$ cat config.mk
export PLATFORM = ihp-sg13g2
export DESIGN_NAME = ptn_sequencer
export DESIGN_NICKNAME = d
export VERILOG_FILES = /design/src/rtl/ptn_sequencer_pkg.sv /design/src/rtl/ptn_sequencer_btn_sync.sv /design/src/rtl/ptn_sequencer.sv
export SDC_FILE = /design/constraint.sdc
export NUM_CORES = 1
export LEC_CHECK = 0
export BUFFER_PORTS_ARGS = -buffer_cell sg13g2_buf_1
export CAP_MARGIN = 20
export CORE_AREA = 17 17 85 88
export CTS_CLUSTER_SIZE = 5
export DETAILED_ROUTE_END_ITERATION = 12
export DIE_AREA = 0 0 102 105
export PLACE_DENSITY = 0.71
export SYNTH_ARGS = -nofsm -noshare
export SYNTH_HDL_FRONTEND = slang
export SYNTH_SLANG_ARGS = --single-unit
$ cat constraint.sdc
create_clock -name PCK -period 1.3 [get_ports PCK]
set_input_delay 0.065 -clock PCK [delete_from_list [all_inputs] [get_ports PCK]]
set_output_delay 0.065 -clock PCK [all_outputs]
set_load 0.05 [all_outputs]
$ cat src/rtl/ptn_sequencer_pkg.sv
`default_nettype none
// ============================================================================
// Module   : ptn_sequencer_pkg
// Purpose  : Shared defaults and state encoding for the pattern sequencer.
// Revision : 1.0  initial release
// ============================================================================
package ptn_sequencer_pkg;

    localparam int PTN_NUM_DEF        = 8;
    localparam int PTN_W_DEF          = 4;
    localparam int FRAMES_PER_PTN_DEF = 60;
    localparam int DEBOUNCE_CYC_DEF   = 250000;
    localparam int FRAME_CNT_W        = 10;

    typedef enum logic {
        S_MANUAL = 1'b0,
        S_AUTO   = 1'b1
    } seq_state_e;

endpackage
`default_nettype wire

$ cat src/rtl/ptn_sequencer_btn_sync.sv
`default_nettype none
// ============================================================================
// Module   : ptn_btn_sync
// Purpose  : Push-button synchronizer, optional debouncer (PTN_SEQ_DEBOUNCE_EN)
//            and rising-edge detect producing a one-cycle btn_evt.
// Revision : 1.0  initial release
// ============================================================================
module ptn_btn_sync
    import ptn_sequencer_pkg::*;
#(
    parameter int DEBOUNCE_CYC = DEBOUNCE_CYC_DEF
) (
    input  logic PCK,
    input  logic RST,
    input  logic BTN_NEXT,
    output logic btn_evt
);

    generate
        if (DEBOUNCE_CYC < 1) begin : g_bad_param
            $error("ptn_btn_sync: DEBOUNCE_CYC must be at least 1");
        end
    endgenerate

    logic sync1_q;
    logic sync2_q;
    logic lvl_prev_q;
    logic btn_lvl;

    always_ff @(posedge PCK or posedge RST) begin
        if (RST) begin
            sync1_q    <= 1'b0;
            sync2_q    <= 1'b0;
            lvl_prev_q <= 1'b0;
        end else begin
            sync1_q    <= BTN_NEXT;
            sync2_q    <= sync1_q;
            lvl_prev_q <= btn_lvl;
        end
    end

`ifdef PTN_SEQ_DEBOUNCE_EN
    localparam int                C_DB_W    = $clog2(DEBOUNCE_CYC + 1);
    localparam logic [C_DB_W-1:0] C_DB_LAST = C_DB_W'(DEBOUNCE_CYC - 1);

    logic [C_DB_W-1:0] db_cnt_q;
    logic [C_DB_W-1:0] db_cnt_d;
    logic              db_lvl_q;
    logic              db_lvl_d;

    // Count consecutive cycles in which the input disagrees with the accepted level.
    always_comb begin
        db_cnt_d = '0;
        db_lvl_d = db_lvl_q;
        if (sync2_q != db_lvl_q) begin
            if (db_cnt_q == C_DB_LAST) begin
                db_lvl_d = sync2_q;
            end else begin
                db_cnt_d = db_cnt_q + C_DB_W'(1);
            end
        end
    end

    always_ff @(posedge PCK or posedge RST) begin
        if (RST) begin
            db_cnt_q <= '0;
            db_lvl_q <= 1'b0;
        end else begin
            db_cnt_q <= db_cnt_d;
            db_lvl_q <= db_lvl_d;
        end
    end

    assign btn_lvl = db_lvl_q;
`else
    assign btn_lvl = sync2_q;
`endif

    assign btn_evt = btn_lvl & ~lvl_prev_q;

endmodule
`default_nettype wire

$ cat src/rtl/ptn_sequencer.sv
`default_nettype none
// ============================================================================
// Module   : ptn_sequencer
// Purpose  : Frame-synchronous test-pattern scheduler (auto / manual advance).
//            Optional button debouncer enabled by PTN_SEQ_DEBOUNCE_EN.
// Revision : 1.0  initial release
// ============================================================================
module ptn_sequencer
    import ptn_sequencer_pkg::*;
#(
    parameter int PTN_NUM        = PTN_NUM_DEF,
    parameter int PTN_W          = PTN_W_DEF,
    parameter int FRAMES_PER_PTN = FRAMES_PER_PTN_DEF,
    parameter int DEBOUNCE_CYC   = DEBOUNCE_CYC_DEF
) (
    input  logic                   PCK,
    input  logic                   RST,
    input  logic                   VGA_VSYNC,
    input  logic                   MODE_AUTO,
    input  logic                   BTN_NEXT,
    output logic [PTN_W-1:0]       PTN_SEL,
    output logic                   PTN_CHANGE,
    output logic [FRAME_CNT_W-1:0] FRAME_CNT
);

    generate
        if (PTN_NUM < 2 || PTN_NUM > 16 || (2 ** PTN_W) < PTN_NUM ||
            FRAMES_PER_PTN < 1 || FRAMES_PER_PTN > 1023) begin : g_bad_param
            $error("ptn_sequencer: illegal parameter set");
        end
    endgenerate

    localparam logic [PTN_W-1:0]       C_PTN_LAST   = PTN_W'(PTN_NUM - 1);
    localparam logic [FRAME_CNT_W-1:0] C_FRAME_LAST = FRAME_CNT_W'(FRAMES_PER_PTN - 1);

    logic                   btn_evt;
    logic                   fb;
    logic                   advance;
    seq_state_e             mode_new;

    logic                   vsync_q;
    logic                   mode_s1_q;
    logic                   mode_s2_q;
    seq_state_e             state_q,     state_d;
    logic                   pending_q,   pending_d;
    logic [FRAME_CNT_W-1:0] frame_cnt_q, frame_cnt_d;
    logic [PTN_W-1:0]       sel_q,       sel_d;
    logic                   change_q,    change_d;

    ptn_btn_sync #(
        .DEBOUNCE_CYC (DEBOUNCE_CYC)
    ) u_btn_sync (
        .PCK      (PCK),
        .RST      (RST),
        .BTN_NEXT (BTN_NEXT),
        .btn_evt  (btn_evt)
    );

    assign fb       = vsync_q & ~VGA_VSYNC;
    assign mode_new = seq_state_e'(mode_s2_q);

    always_comb begin
        state_d     = mode_new;
        pending_d   = pending_q;
        frame_cnt_d = frame_cnt_q;
        advance     = 1'b0;
        // A mode switch wins over a coincident frame boundary: clear and skip.
        if (mode_new != state_q) begin
            frame_cnt_d = '0;
            pending_d   = 1'b0;
        end else if (state_q == S_AUTO) begin
            pending_d = 1'b0;
            if (fb) begin
                if (frame_cnt_q == C_FRAME_LAST) begin
                    frame_cnt_d = '0;
                    advance     = 1'b1;
                end else begin
                    frame_cnt_d = frame_cnt_q + FRAME_CNT_W'(1);
                end
            end
        end else begin
            frame_cnt_d = '0;
            if (fb && (pending_q || btn_evt)) begin
                advance   = 1'b1;
                pending_d = 1'b0;
            end else if (btn_evt) begin
                pending_d = 1'b1;
            end
        end

        sel_d    = sel_q;
        change_d = advance;
        if (advance) begin
            sel_d = (sel_q == C_PTN_LAST) ? '0 : sel_q + PTN_W'(1);
        end
    end

    always_ff @(posedge PCK or posedge RST) begin
        if (RST) begin
            vsync_q     <= 1'b1;
            mode_s1_q   <= 1'b0;
            mode_s2_q   <= 1'b0;
            state_q     <= S_MANUAL;
            pending_q   <= 1'b0;
            frame_cnt_q <= '0;
            sel_q       <= '0;
            change_q    <= 1'b0;
        end else begin
            vsync_q     <= VGA_VSYNC;
            mode_s1_q   <= MODE_AUTO;
            mode_s2_q   <= mode_s1_q;
            state_q     <= state_d;
            pending_q   <= pending_d;
            frame_cnt_q <= frame_cnt_d;
            sel_q       <= sel_d;
            change_q    <= change_d;
        end
    end

    assign PTN_SEL    = sel_q;
    assign PTN_CHANGE = change_q;
    assign FRAME_CNT  = frame_cnt_q;

endmodule
`default_nettype wire

; Word level (Yosys, flattened, before mapping)
; Index checks and enable logic that the tools add are counted.
[totals]
in_bits = 5
output_inout_bits = 15
ff_bits = 23
wordCells = 38
[classes]
addsub = 2
n_eq_ne = 4
bitwise_logic = 4
mux = 14
n_reduce_logical = 3
[op_table]
columns = cell, n
row1 = two-way mux 10 bit, 4
row2 = adder 10 x 1 -> 10 bit (second input constant), 1
row3 = == test 10 x 6 -> 1 bit (second input constant), 1
row4 = two-way mux 1 bit, 9
row5 = adder 4 x 1 -> 4 bit (second input constant), 1
row6 = == test 4 x 3 -> 1 bit (second input constant), 1
row7 = two-way mux 4 bit, 1
row8 = nonzero test 4 bit, 1
row9 = inequality test 3 x 2 -> 1 bit (second input constant), 1
row10 = bitwise AND 1 bit, 2
row11 = NOT 1 bit, 2
row12 = logical AND 1 bit, 1
row13 = logical OR 1 bit, 1
row14 = inequality test 1 bit, 1

; Longest topological paths before layout
; Gate-level depths: netlist (run 1).
[depth]
word_depth = 7
mapped_depth = 5
depth_no_buf = 5

; Hierarchy
; A second synthesis (run 1) with hierarchy kept.
[unflattened]
hier_cells = 92
hier_area_um2 = 1821.6
[by_module_without_submodules]
columns = mod, area_per_inst_um2, seq_area_each_um2, n_inst, cells_each
row1 = ptn_sequencer, 1656.5, 979.8, 1, 87
row2 = ptn_btn_sync, 165.1, 147.0, 1, 5

; Worst setup path after synthesis (run 1)
; OpenSTA, ideal clock, no wires.
[synth_path]
path_kind = register -> register
start = register frame_cnt_q[0] (netlist: FRAME_CNT[0])
end = register frame_cnt_q[9] (netlist: FRAME_CNT[9])
path_stages_with_launch = 6
setup_ps = 123
slack_ps = 145
path_buffers = 0
arrival_ps = 1032
synth_period_minus_slack_ps = 1155
required_time_ps = 1177
path_cell_list = dfrbpq_1 > nand4_1 > nor3_2 > nand4_1 > xor2_1 > nor2_1
[synth_via]
elab_chain_cells = 5
word_cells_on_any_way = 6
cone_classes = add/sub: 1 / eq/ne: 1 / mux: 4
[synth_rtl]
columns = element, line
row1 = start: declaration, ptn_sequencer.sv:46  ; logic [FRAME_CNT_W-1:0] frame_cnt_q, frame_cnt_d;
row2 = start signal: assignment, ptn_sequencer.sv:114  ; frame_cnt_q <= frame_cnt_d;
row3 = adder 10 x 1 -> 10 bit or == test 10 x 6 -> 1 bit (tied branches), "ptn_sequencer.sv:78, ptn_sequencer.sv:74"
row4 = two-way mux 10 bit (*), ptn_sequencer.sv:74  ; if (frame_cnt_q == C_FRAME_LAST) begin
row5 = two-way mux 10 bit (*), ptn_sequencer.sv:73  ; if (fb) begin
row6 = two-way mux 10 bit (*), ptn_sequencer.sv:71  ; end else if (state_q == S_AUTO) begin
row7 = two-way mux 10 bit (*), ptn_sequencer.sv:68  ; if (mode_new != state_q) begin
; Every way passes the cells marked *; elsewhere a longest branch is shown, timed or not. The select of a mux whose other input is x is not followed.
; A chain may end at the register's enable or synchronous reset.

; Worst setup path after layout (run 1)
[layout_path]
start = input VGA_VSYNC
end = register frame_cnt_q[9] (netlist: FRAME_CNT[9])
[layout_via]
elab_chain_cells = 3
[layout_rtl]
columns = element, line
row1 = start: declaration, ptn_sequencer.sv:18  ; input logic VGA_VSYNC,
row2 = NOT 1 bit, ptn_sequencer.sv:59  ; assign fb = vsync_q & ~VGA_VSYNC;
row3 = bitwise AND 1 bit, ptn_sequencer.sv:59
row4 = inequality test 3 x 2 -> 1 bit (no source line), n/a
; No other way between the ends.

==> metrics.md, run 1 <==
| Metric | Value |
|---|---|
| I/O pins | 20 |
| Final setup viols | 0 |
| Peak VDD IR | around 0.0021 V |
| DRC viols | 0 |
| Place WS | around 0.24 ns |
| Clk Latency, worst-skew pair | between 0.15 and 0.2 ns |
| GRT Overall Usage | between 3 and 4% |
| RSZ-0062 raised after global routing | false |
| Sequential Power Share | between 70 and 80% |
| Worst slew pin tran | 0.241 ns |
| Tmin final | approximately 1.1 ns |
| Starting Density | a little under two fifths |
| Setup slack, reg-to-reg | about 0.23 ns |
| Warnings, synthesis | 1 |
| Dpl hpwl | about 1.8 mm |
| Reg2reg path depth | 5 |
| Fillers | a little under 300 |
| Drt wl/cell | about 21 um |
| GPL Wtd Cong | between 0.4 and 0.5 |
| Setup bufs post-CTS | 0 |
| Post-Syn Instances | between 80 and 90 |
| H-tree levels | 2 |
| Total routed wirelength | about 2.4 mm |
| Fin util | a little over two fifths |
| Hold Vio Cnt, Final | 0 |
| P_int | about 1100 uW |
| Crit path buffers/inverters | 2 |
| Synthesis-stage register bit count | 23 |
| Worst Clk Skew | between 0.005 and 0.006 ns |
| Switching power share of the total | between 10% and 20% |
| RR Startpoint | FRAME_CNT[0]$_DFFE_PP0P_ |
| PwrDens | slightly below 700 mW/mm^2 |
| Sw power | about 240 uW |
| Combinational Power Share | 8.8% |
| Die Height | about 110 um |
| CTS tree | built |
| CTS Sinks | 23 |
| Max-fanout violation count | 0 |
| Worst r2r dst | FRAME_CNT[9]$_DFFE_PP0P_ |
| Drt first pass iters | 4 |
| Crit end category | flop |
| Well Taps | 0 |
| Peak Freq | roughly 900 MHz |
| Area delta synth->final | 15.1% |
| Clock power frac | about 16% |
| Largest net degree at the start of global routing | 9 |
| Crit start category | input pin |
| Hold Slack | approximately 0.17 ns |
| 1st-iter DRT viols | 42 |
| Seq/Total Area, Yosys | roughly 66% |
| Share of cells above drive strength 1 | just over 6% |
| Most frequent cells in the layout | dfrbpq_1 (23), buf_1 (22), nor2_1 (14), nand2_1 (8), xnor2_1 (7) |
| Die Wd | 102 um |
| Setup TNS | 0 ns |
| Leakage | around 0.17 uW |
| Synth Net Count | about 90 |
| Crit-path cells | dlygate4sd3_1, buf_1, or2_2, nor3_2, nand4_1, xor2_1, nor2_1 |
| N_diodes | 0 |
| Initial antenna violation count | 0 |
| Worst setup path class | in -> reg |
| Slowest stage delay, CP | around 0.36 ns |
| CTS root buf | buf_2 |
| Core ar. | about 0.0046 sq mm |
| Setup ws final | roughly 0.19 ns |
| Final total power | approximately 1300 uW |
| Vias per std cell | between 5 and 6 |
| Full die area | around 0.011 sq mm |
| Vias in the first global route | between 600 and 700 |
| Port buffer count | 19 |
| Status | completed |
| Max-slew violation count | 0 |
| Register area | ~0.0011 sq mm |
| CTS Buf Count | 5 |
| Syn Std Cell Area | roughly 0.0017 sq mm |
| Via count | 619 |
| Worst Path Arrival | ~1.2 ns |
| Most common cell after layout, fill and taps aside | dfrbpq_1 |
| Rows | 18 |
| Clock Path Buffers | 2 |
| Top FF cell, synth | dfrbpq_1 |
| Worst hold path class | in -> async |
| Max Cap Violations | 0 |
| Fin crit share | between 80% and 90% |
| Unique cell type count in the Yosys netlist | 18 |
| CP top delay family | simple AND/OR/NAND/NOR gates |
| Normalized max-slew margin | about 90% |
| Worst path required time | approximately 1.4 ns |
| Mean instance size in the synthesized netlist | slightly above 20 sq um |
| Routed Antenna Nets | 0 |
| Area of the multi-input gates | between 500 and 600 sq um |
| CP max FO | 4 |
| Slowest stage cell, crit path | dlygate4sd3_1 |
| GR Overflow Total | 0 |
| Global-route wire length before repair | between 4 and 5 mm |
| Layout net count | between 100 and 150 |
| Reg clk slew, reported paths | 0.07 ns |
==> kinds of logic after synthesis <==
logic type	Yosys count	synth area share (%)
compound gates	3	1.69
xor+xnor	13	11.0
buf+inv	5	1.59
flops	23	65.6
simple gates	40	20.1
==> worst max-delay path by stage <==
stage / from / endpoint / slack (ns) / depth (start not counted)
global route: FRAME_CNT[0]$_DFFE_PP0P_ / FRAME_CNT[8]$_DFFE_PP0P_ / 0.09 / 5
floorplan: FRAME_CNT[0]$_DFFE_PP0P_ / FRAME_CNT[9]$_DFFE_PP0P_ / 0.14 / 5
detailed placement: FRAME_CNT[0]$_DFFE_PP0P_ / FRAME_CNT[9]$_DFFE_PP0P_ / 0.24 / 5
global placement: FRAME_CNT[3]$_DFFE_PP0P_ / PTN_SEL[1]$_DFFE_PP0P_ / 0.26 / 5
CTS: FRAME_CNT[0]$_DFFE_PP0P_ / FRAME_CNT[9]$_DFFE_PP0P_ / 0.22 / 5
finish: VGA_VSYNC / FRAME_CNT[9]$_DFFE_PP0P_ / 0.19 / 7
==> per-stage QoR <==
step                      instance area (sq um)  cells
final                                      1980    115
after global routing                       1980    115
after CTS                                  1960    114
after detailed placement                   1880    106
after global placement                     1880    106
after floorplan                            1720     84
==> layer usage <==
layer / part of all wire [%] / global-route usage (%) / wire (um) / up-vias
Metal4: 0.67 / 0 / 16 / 0
Metal3: 46 / 5.98 / 1100 / 4
Metal5: 0 / 0 / 0 / -
Metal1: - / - / - / 352
Metal2: 53 / 8.83 / 1280 / 263
==> registers in the layout, summed over array words and instances (netlist names) <==
| signal | count |
|---|---|
| mode_new | 1 |
| u_btn_sync.sync1_q | 1 |
| u_btn_sync.btn_lvl | 1 |
| vsync_q | 1 |
| u_btn_sync.lvl_prev_q | 1 |
| PTN_CHANGE | 1 |
| FRAME_CNT | 10 |
| state_q | 1 |
| pending_q | 1 |
| PTN_SEL | 4 |
| mode_s1_q | 1 |
==> final cells by class <==
type / instances / share of cell area [%]
sequential: 23 / 57.0
multi-input combinational: 56 / 28.5
timing repair buffer: 25 / 10.6
clock buffer: 5 / 2.30
inverter: 5 / 1.38
clock inverter: 1 / 0.275
==> Yosys cell counts (2+ instances only) <==
cell      instances  share of area, %
inv_1             5               1.6
nand3_1           2               1.1
dfrbpq_1         23                66
a21oi_1           2               1.1
nand4_1           4               2.5
and2_1            2               1.1
xor2_1            6               5.1
nand2b_1          2               1.1
xnor2_1           7               5.9
nor2b_1           3               1.6
nor2_1           14               5.9
nand2_1           8               3.4
==> repair_timing <==
item | 4_1_cts | 5_1_grt
gates resized for setup | 0 | 0
hold buffers | 2 | 1
hold endpoints to repair | 2 | 1
==> power by group through the flow <==
stage	Combinational (uW)	Clock, uW	Sequential, uW
after detailed placement	115	0	1030
final	119	217	1010
after global placement	115	0	1030
after floorplan	32.6	0	1080
after CTS	120	226	1010
after global routing	127	254	1020
Note: power is estimated with default switching activity, not from simulation.
==> run 2, diff against run 1 <==
--- a/config.mk
+++ b/config.mk
@@ -11,7 +11,6 @@
 export CTS_CLUSTER_SIZE = 5
 export DETAILED_ROUTE_END_ITERATION = 12
 export DIE_AREA = 0 0 102 105
-export PLACE_DENSITY = 0.71
 export SYNTH_ARGS = -nofsm -noshare
 export SYNTH_HDL_FRONTEND = slang
 export SYNTH_SLANG_ARGS = --single-unit
==> metrics.md, run 2 (synthesis results as in run 1) <==
| Metric | Value |
|---|---|
| Rows | 18 |
| Peak VDD IR | between 0.005 and 0.006 V |
| CTS tree | built |
| Routed Antenna Nets | 0 |
| CTS resizes | 0 |
| RR Startpoint | FRAME_CNT[0]$_DFFE_PP0P_ |
| Setup TNS | 0 ns |
| Share of cells above drive strength 1 | between 6 and 7% |
| Worst path required time | ~1.4 ns |
| Setup slack, reg-to-reg | 0.22 ns |
| Hold Vio Cnt, Final | 0 |
| CTS root buf | buf_2 |
| Clk Latency, worst-skew pair | 0.20 ns |
| Slowest stage cell, crit path | dlygate4sd3_1 |
| Initial antenna violation count | 0 |
| GR Overflow Total | 0 |
| Port buffer count | 19 |
| Tmin final | 1.09 ns |
| Total routed wirelength | about 2.4 mm |
| Drt wl/cell | 20.8 um |
| Leakage | 0.170 uW |
| DRC viols | 0 |
| Final total power | between 1000 and 1500 uW |
| Max FFs per register | 10 |
| Crit end category | flop |
| Full die area | roughly 0.011 sq mm |
| Setup ws final | 0.207 ns |
| Vias per std cell | about 5.4 |
| H-tree levels | 2 |
| Place WS | roughly 0.25 ns |
| Slowest stage delay, CP | about 0.36 ns |
| Peak Freq | around 910 MHz |
| Core ar. | about 0.0046 sq mm |
| Reg clk slew, reported paths | approximately 0.07 ns |
| Most frequent cells in the layout | dfrbpq_1 (23), buf_1 (22), nor2_1 (14), nand2_1 (8), xnor2_1 (7) |
| Max-slew violation count | 0 |
| Final setup viols | 0 |
| CP max FO | 5 |
| Layout net count | about 120 |
| Normalized max-slew margin | between 90% and 100% |
| Most common cell after layout, fill and taps aside | dfrbpq_1 |
| Hold Slack | between 0.15 and 0.2 ns |
| Die Height | roughly 110 um |
| 1st-iter DRT viols | 26 |
| CTS Sinks | 23 |
| GRT Overall Usage | ~3.4% |
| Hold wc startpoint | mode_s1_q$_DFF_PP0_ |
| Status | completed |
| Global-route wire length before repair | just under 4 mm |
| Die Wd | 102 um |
| RSZ-0062 raised after global routing | false |
| Max Cap Violations | 0 |
| CTS Buf Count | 5 |
| Worst slew pin tran | 0.244 ns |
| Worst Clk Skew | 0.0117 ns |
| Dpl hpwl | ~1.9 mm |
| Fin util | approximately 43% |
| Worst hold path class | reg -> reg |
| Crit-path cells | dlygate4sd3_1, buf_1, or2_2, nor2_1, a22oi_1, nand2b_1, xnor2_1 |
| Worst setup path class | in -> reg |
| Area delta synth->final | 15.1% |
| I/O pins | 20 |
| Vias in the first global route | between 600 and 700 |
| Fillers | between 200 and 300 |
| PwrDens | just under 700 mW/mm^2 |
| Fin crit share | 84.1% |
| GPL Wtd Cong | between 0.4 and 0.5 |
| Worst Path Arrival | between 1 and 1.5 ns |
| Hold EP | mode_new$_DFF_PP0_ |
| Via count | 621 |
| Hold path depth | 0 |
| Max-fanout violation count | 0 |
| Drt first pass iters | 4 |
| Largest net degree at the start of global routing | 9 |
| Starting Density | 37.3% |
| N_diodes | 0 |
| Crit start category | input pin |
| Reg2reg path depth | 5 |
| Clock Path Buffers | 2 |
| Worst r2r dst | PTN_SEL[1]$_DFFE_PP0P_ |
| Well Taps | 0 |
## run 2: worst max-delay path by stage
stage / from / end / slack, ns / depth (start not counted)
detailed placement: FRAME_CNT[3]$_DFFE_PP0P_ / PTN_SEL[1]$_DFFE_PP0P_ / 0.25 / 5
global route: FRAME_CNT[3]$_DFFE_PP0P_ / PTN_SEL[2]$_DFFE_PP0P_ / 0.13 / 5
floorplan: FRAME_CNT[0]$_DFFE_PP0P_ / FRAME_CNT[9]$_DFFE_PP0P_ / 0.14 / 5
finish: VGA_VSYNC / PTN_SEL[1]$_DFFE_PP0P_ / 0.21 / 7
global placement: FRAME_CNT[3]$_DFFE_PP0P_ / PTN_SEL[1]$_DFFE_PP0P_ / 0.26 / 5
CTS: FRAME_CNT[3]$_DFFE_PP0P_ / PTN_SEL[1]$_DFFE_PP0P_ / 0.21 / 5
## run 2: report_power, final
part / internal (uW) / switching, uW
clock: 79.3 / 142
combinational: 34.3 / 83.6
sequential: 993 / 20.7
total: 1110 / 246
## run 2: worst max-delay path, delay by kind of cell
family                 cells  cell delay (ns)
buffers and inverters      2             0.44
AND/OR/NAND/NOR            3             0.40
XOR/XNOR                   1             0.09
AO/OA/AOI/OAI              1             0.18
## run 2: timing repair
| item | CTS | global route |
|---|---|---|
| hold buffers | 3 | 0 |
| setup buffers | 0 | 0 |
| hold endpoints to repair | 3 | 0 |
## run 2: per-layer routing
metal / GRT usage, % / vias to the layer above / wire [um]
Metal4: 0 / 0 / 3
Metal5: 0 / - / 0
Metal1: - / 349 / -
Metal3: 4.78 / 2 / 966
Metal2: 9.73 / 270 / 1420
## run 2: layout make-up
class	instances	area, sq um	share of cell area [%]
Clock buffer	5	45.4	2.30
Timing Repair Buffer	25	209	10.6
Inverter	5	27.2	1.38
Sequential cell	23	1130	57.0
Multi-Input combinational cell	56	562	28.5
Clock inverter	1	5.44	0.275
## run 2: per-stage QoR
stage,instance area (sq um),instances
after floorplan,1720,84
after global placement,1880,106
after detailed placement,1880,106
after CTS,1980,115
after global routing,1980,115
final,1980,115
==> run 3, diff against run 2 <==
--- a/config.mk
+++ b/config.mk
@@ -5,12 +5,13 @@
 export SDC_FILE = /design/constraint.sdc
 export NUM_CORES = 1
 export LEC_CHECK = 0
+export ABC_AREA = 1
 export BUFFER_PORTS_ARGS = -buffer_cell sg13g2_buf_1
 export CAP_MARGIN = 20
-export CORE_AREA = 17 17 85 88
+export CORE_AREA = 17 17 87 90
 export CTS_CLUSTER_SIZE = 5
 export DETAILED_ROUTE_END_ITERATION = 12
-export DIE_AREA = 0 0 102 105
+export DIE_AREA = 0 0 104 107
 export SYNTH_ARGS = -nofsm -noshare
 export SYNTH_HDL_FRONTEND = slang
 export SYNTH_SLANG_ARGS = --single-unit
==> constraint.sdc (replaced) <==
create_clock -name PCK -period 0.97 [get_ports PCK]
set_input_delay 0.0485 -clock PCK [delete_from_list [all_inputs] [get_ports PCK]]
set_output_delay 0.0485 -clock PCK [all_outputs]
set_load 0.05 [all_outputs]
==> metrics.md, run 3 <==
| Metric | Value |
|---|---|
| Post-Syn Instances | about 110 |
| Reg clk slew, reported paths | about 0.04 ns |
| Placed cells | 135 |
| Most common cell after layout, fill and taps aside | buf_1 |
| Combinational Power Share | 7.7% |
| 1st-iter DRT viols | 21 |
| Well Taps | 0 |
| Worst setup path class | reg -> reg |
| Via count | 797 |
| Max Cap Violations | 0 |
| Syn Std Cell Area | between 0.0015 and 0.002 sq mm |
| Status | completed |
| Synthesis-stage register bit count | 23 |
| Max-slew violation count | 0 |
| Full die area | between 0.01 and 0.015 sq mm |
| GRT Overall Usage | 3.91% |
| Worst Clk Skew | slightly below 0.004 ns |
| Metal2 wire length | around 1.6 mm |
| Finished Layout Cells | between 150 and 200 |
| GR Overflow Total | 0 |
| Fin crit share | around 94% |
| Drt first pass iters | 4 |
| Synth Net Count | around 120 |
| Synth top cells by count | dfrbpq_1 (23), nand2_1 (21), nor2_1 (19) |
| Drt wl/cell | about 19 um |
| Area of the multi-input gates | ~670 sq um |
| H-tree levels | 2 |
| Total routed wirelength | between 2 and 3 mm |
| Layout net count | between 150 and 200 |
| Switching power share of the total | between 10% and 20% |
| CTS tree | built |
| Clk Latency, worst-skew pair | around 0.19 ns |
| Tmin final | 0.916 ns |
| Sw power | 317 uW |
| Crit end category | flop |
| Warnings, synthesis | 1 |
| CTS Sinks | 23 |
| Core ar. | 0.00474 sq mm |
| Fillers | approximately 280 |
| Leakage | between 0.15 and 0.2 uW |
| Die Wd | between 100 and 150 um |
| Vias per std cell | between 5 and 6 |
| N_diodes | 0 |
| Largest net degree at the start of global routing | 9 |
| Max FFs per register | 10 |
| CTS Buf Count | 5 |
| Max-fanout violation count | 0 |
| Worst hold path class | in -> async |
| CTS root buf | buf_4 |
| PwrDens | approximately 840 mW/mm^2 |
| Die Height | 107 um |
| Seq/Total Area, Yosys | roughly three fifths |
| Hold Vio Cnt, Final | 0 |
| Vias in the first global route | between 800 and 900 |
| Leading area contributor after synthesis | dfrbpq_1 |
| CP max FO | 5 |
| Crit start category | flop |
| Count leader, synth | dfrbpq_1 |
| Unique cell type count in the Yosys netlist | 20 |
| Peak VDD IR | around 0.0048 V |
| Routed Antenna Nets | 0 |
| Post-synth top area share | 60.9% |
| I/O pins | 20 |
| Global-route wire length before repair | 4.58 mm |
| Share of cells above drive strength 1 | 19.1% |
| Clock power frac | a little over a fifth |
| Area delta synth->final | 22.3% |
| Clock Path Buffers | 2 |
| Normalized max-slew margin | about nine tenths |
| Most frequent cells in the layout | buf_1 (27), nand2_1 (19), dfrbpq_1 (17), nor2_1 (17), inv_1 (12) |
| Dpl hpwl | about 2.2 mm |
| DRC viols | 0 |
| Worst path required time | roughly 1.0 ns |
| Rows | 18 |
| Mean instance size in the synthesized netlist | 16.7 sq um |
| Port buffer count | 19 |
| Starting Density | between 30% and 40% |
| Initial antenna violation count | 0 |
| P_int | ~1600 uW |
| Area contributors post-synth | dfrbpq_1 (61%), nand2_1 (8.2%), nor2_1 (7.5%) |
| Final setup viols | 0 |
| Sequential Power Share | a little over two thirds |
| Worst slew pin tran | 0.223 ns |
| Metal3 WL post-DR | around 1.2 mm |
| Top FF cell, synth | dfrbpq_1 |
| GPL Wtd Cong | 0.474 |
| Register area | ~0.0011 sq mm |
| Fin util | a little under half |
| Routed wl Metal4 | between 40 and 50 um |
| Worst Path Arrival | between 0.9 and 1 ns |
| Peak Freq | 1090 MHz |
run 3: cell count changes after synthesis, moves of 5 or more:
cell / before / now
nand2_1: 8 / 21
inv_1: 5 / 11
nor3_1: 1 / 7
nand3_1: 2 / 7
nor2_1: 14 / 19
xnor2_1: 7 / 2
xor2_1: 6 / 1
run 3: final timing paths:
check                                               end  cells after the start                    startpoint  slack, ns
hold reg to reg            u_btn_sync.btn_lvl$_DFF_PP0_                      0  u_btn_sync.sync1_q$_DFF_PP0_       0.20
setup / recovery                 PTN_SEL[1]$_DFFE_PP0P_                      9      FRAME_CNT[3]$_DFFE_PP0P_       0.05
hold / removal                      mode_s1_q$_DFF_PP0_                      2                           RST       0.17
max in group asynchronous      FRAME_CNT[2]$_DFFE_PP0P_                      3                           RST       0.59
setup reg to reg                 PTN_SEL[1]$_DFFE_PP0P_                      9      FRAME_CNT[3]$_DFFE_PP0P_       0.05
min in group PCK           u_btn_sync.btn_lvl$_DFF_PP0_                      0  u_btn_sync.sync1_q$_DFF_PP0_       0.20
run 3: logic make-up after synthesis:
family                 after synthesis  synth area share, %
AND/OR/NAND/NOR                     68                 30.3
flip-flops                          23                 60.9
buffers and inverters               13                 4.22
AO/OA/AOI/OAI                        4                 2.16
XOR/XNOR                             3                 2.36
run 3: critical path, stage by stage, from the launching register on:
cell and delay (ns):
dfrbpq_2 0.21, inv_1 0.03, nor2_1 0.08, nand2_1 0.09, nor2_2 0.07, nand3_1 0.09
buf_4 0.10, nand2_2 0.05, nand2_1 0.05, nand2_1 0.04
run 3: final cells by class:
class,count,area share [%]
sequential,23,50.3
multi-input combinational,75,29.5
timing repair buffer,33,12.7
clock buffer,7,3.85
inverter,13,3.45
clock inverter,1,0.241
run 3: timing repair:
| action | 4_1_cts | 5_1_grt |
|---|---|---|
| pin swaps | 1 | 3 |
| endpoints found under the setup margin | 4 | 11 |
| gates resized for setup | 0 | 5 |
| setup buffers | 0 | 6 |
| hold buffers | 3 | 0 |
| hold endpoints to repair | 3 | 0 |
run 3: metrics by stage:
| step | hold WS (ns) | TNS (ns) | power [uW] | setup slack (ns) | cell area, sq um |
|---|---|---|---|---|---|
| 2_1_floorplan | 0.0807 | 0 | 1460 | 0.0265 | 1860 |
| 3_3_place_gp | 0.132 | 0 | 1500 | 0.0188 | 2040 |
| 3_5_place_dp | 0.133 | 0 | 1500 | 0.0134 | 2040 |
| 4_1_cts | 0.127 | 0 | 1920 | 0.00702 | 2180 |
| 5_1_grt | 0.186 | -0.00490 | 1980 | -0.00490 | 2260 |
| 6_report | 0.169 | 0 | 1910 | 0.0538 | 2260 |
run 3: power by group through the flow:
stage,sequential [uW],combinational (uW),clock [uW]
after CTS,1350,144,431
final,1350,147,413
after detailed placement,1360,137,0
after floorplan,1400,58.0,0
after global placement,1360,137,0
after global routing,1350,158,469
run 3: layer usage:
| layer | GRT usage, % | vias up | part of all wire (%) |
|---|---|---|---|
| Metal5 | 0 | - | 0 |
| Metal4 | 0 | 0 | 1.4 |
| Metal3 | 6.15 | 9 | 42 |
| Metal2 | 10.0 | 339 | 56 |
| Metal1 | - | 449 | - |
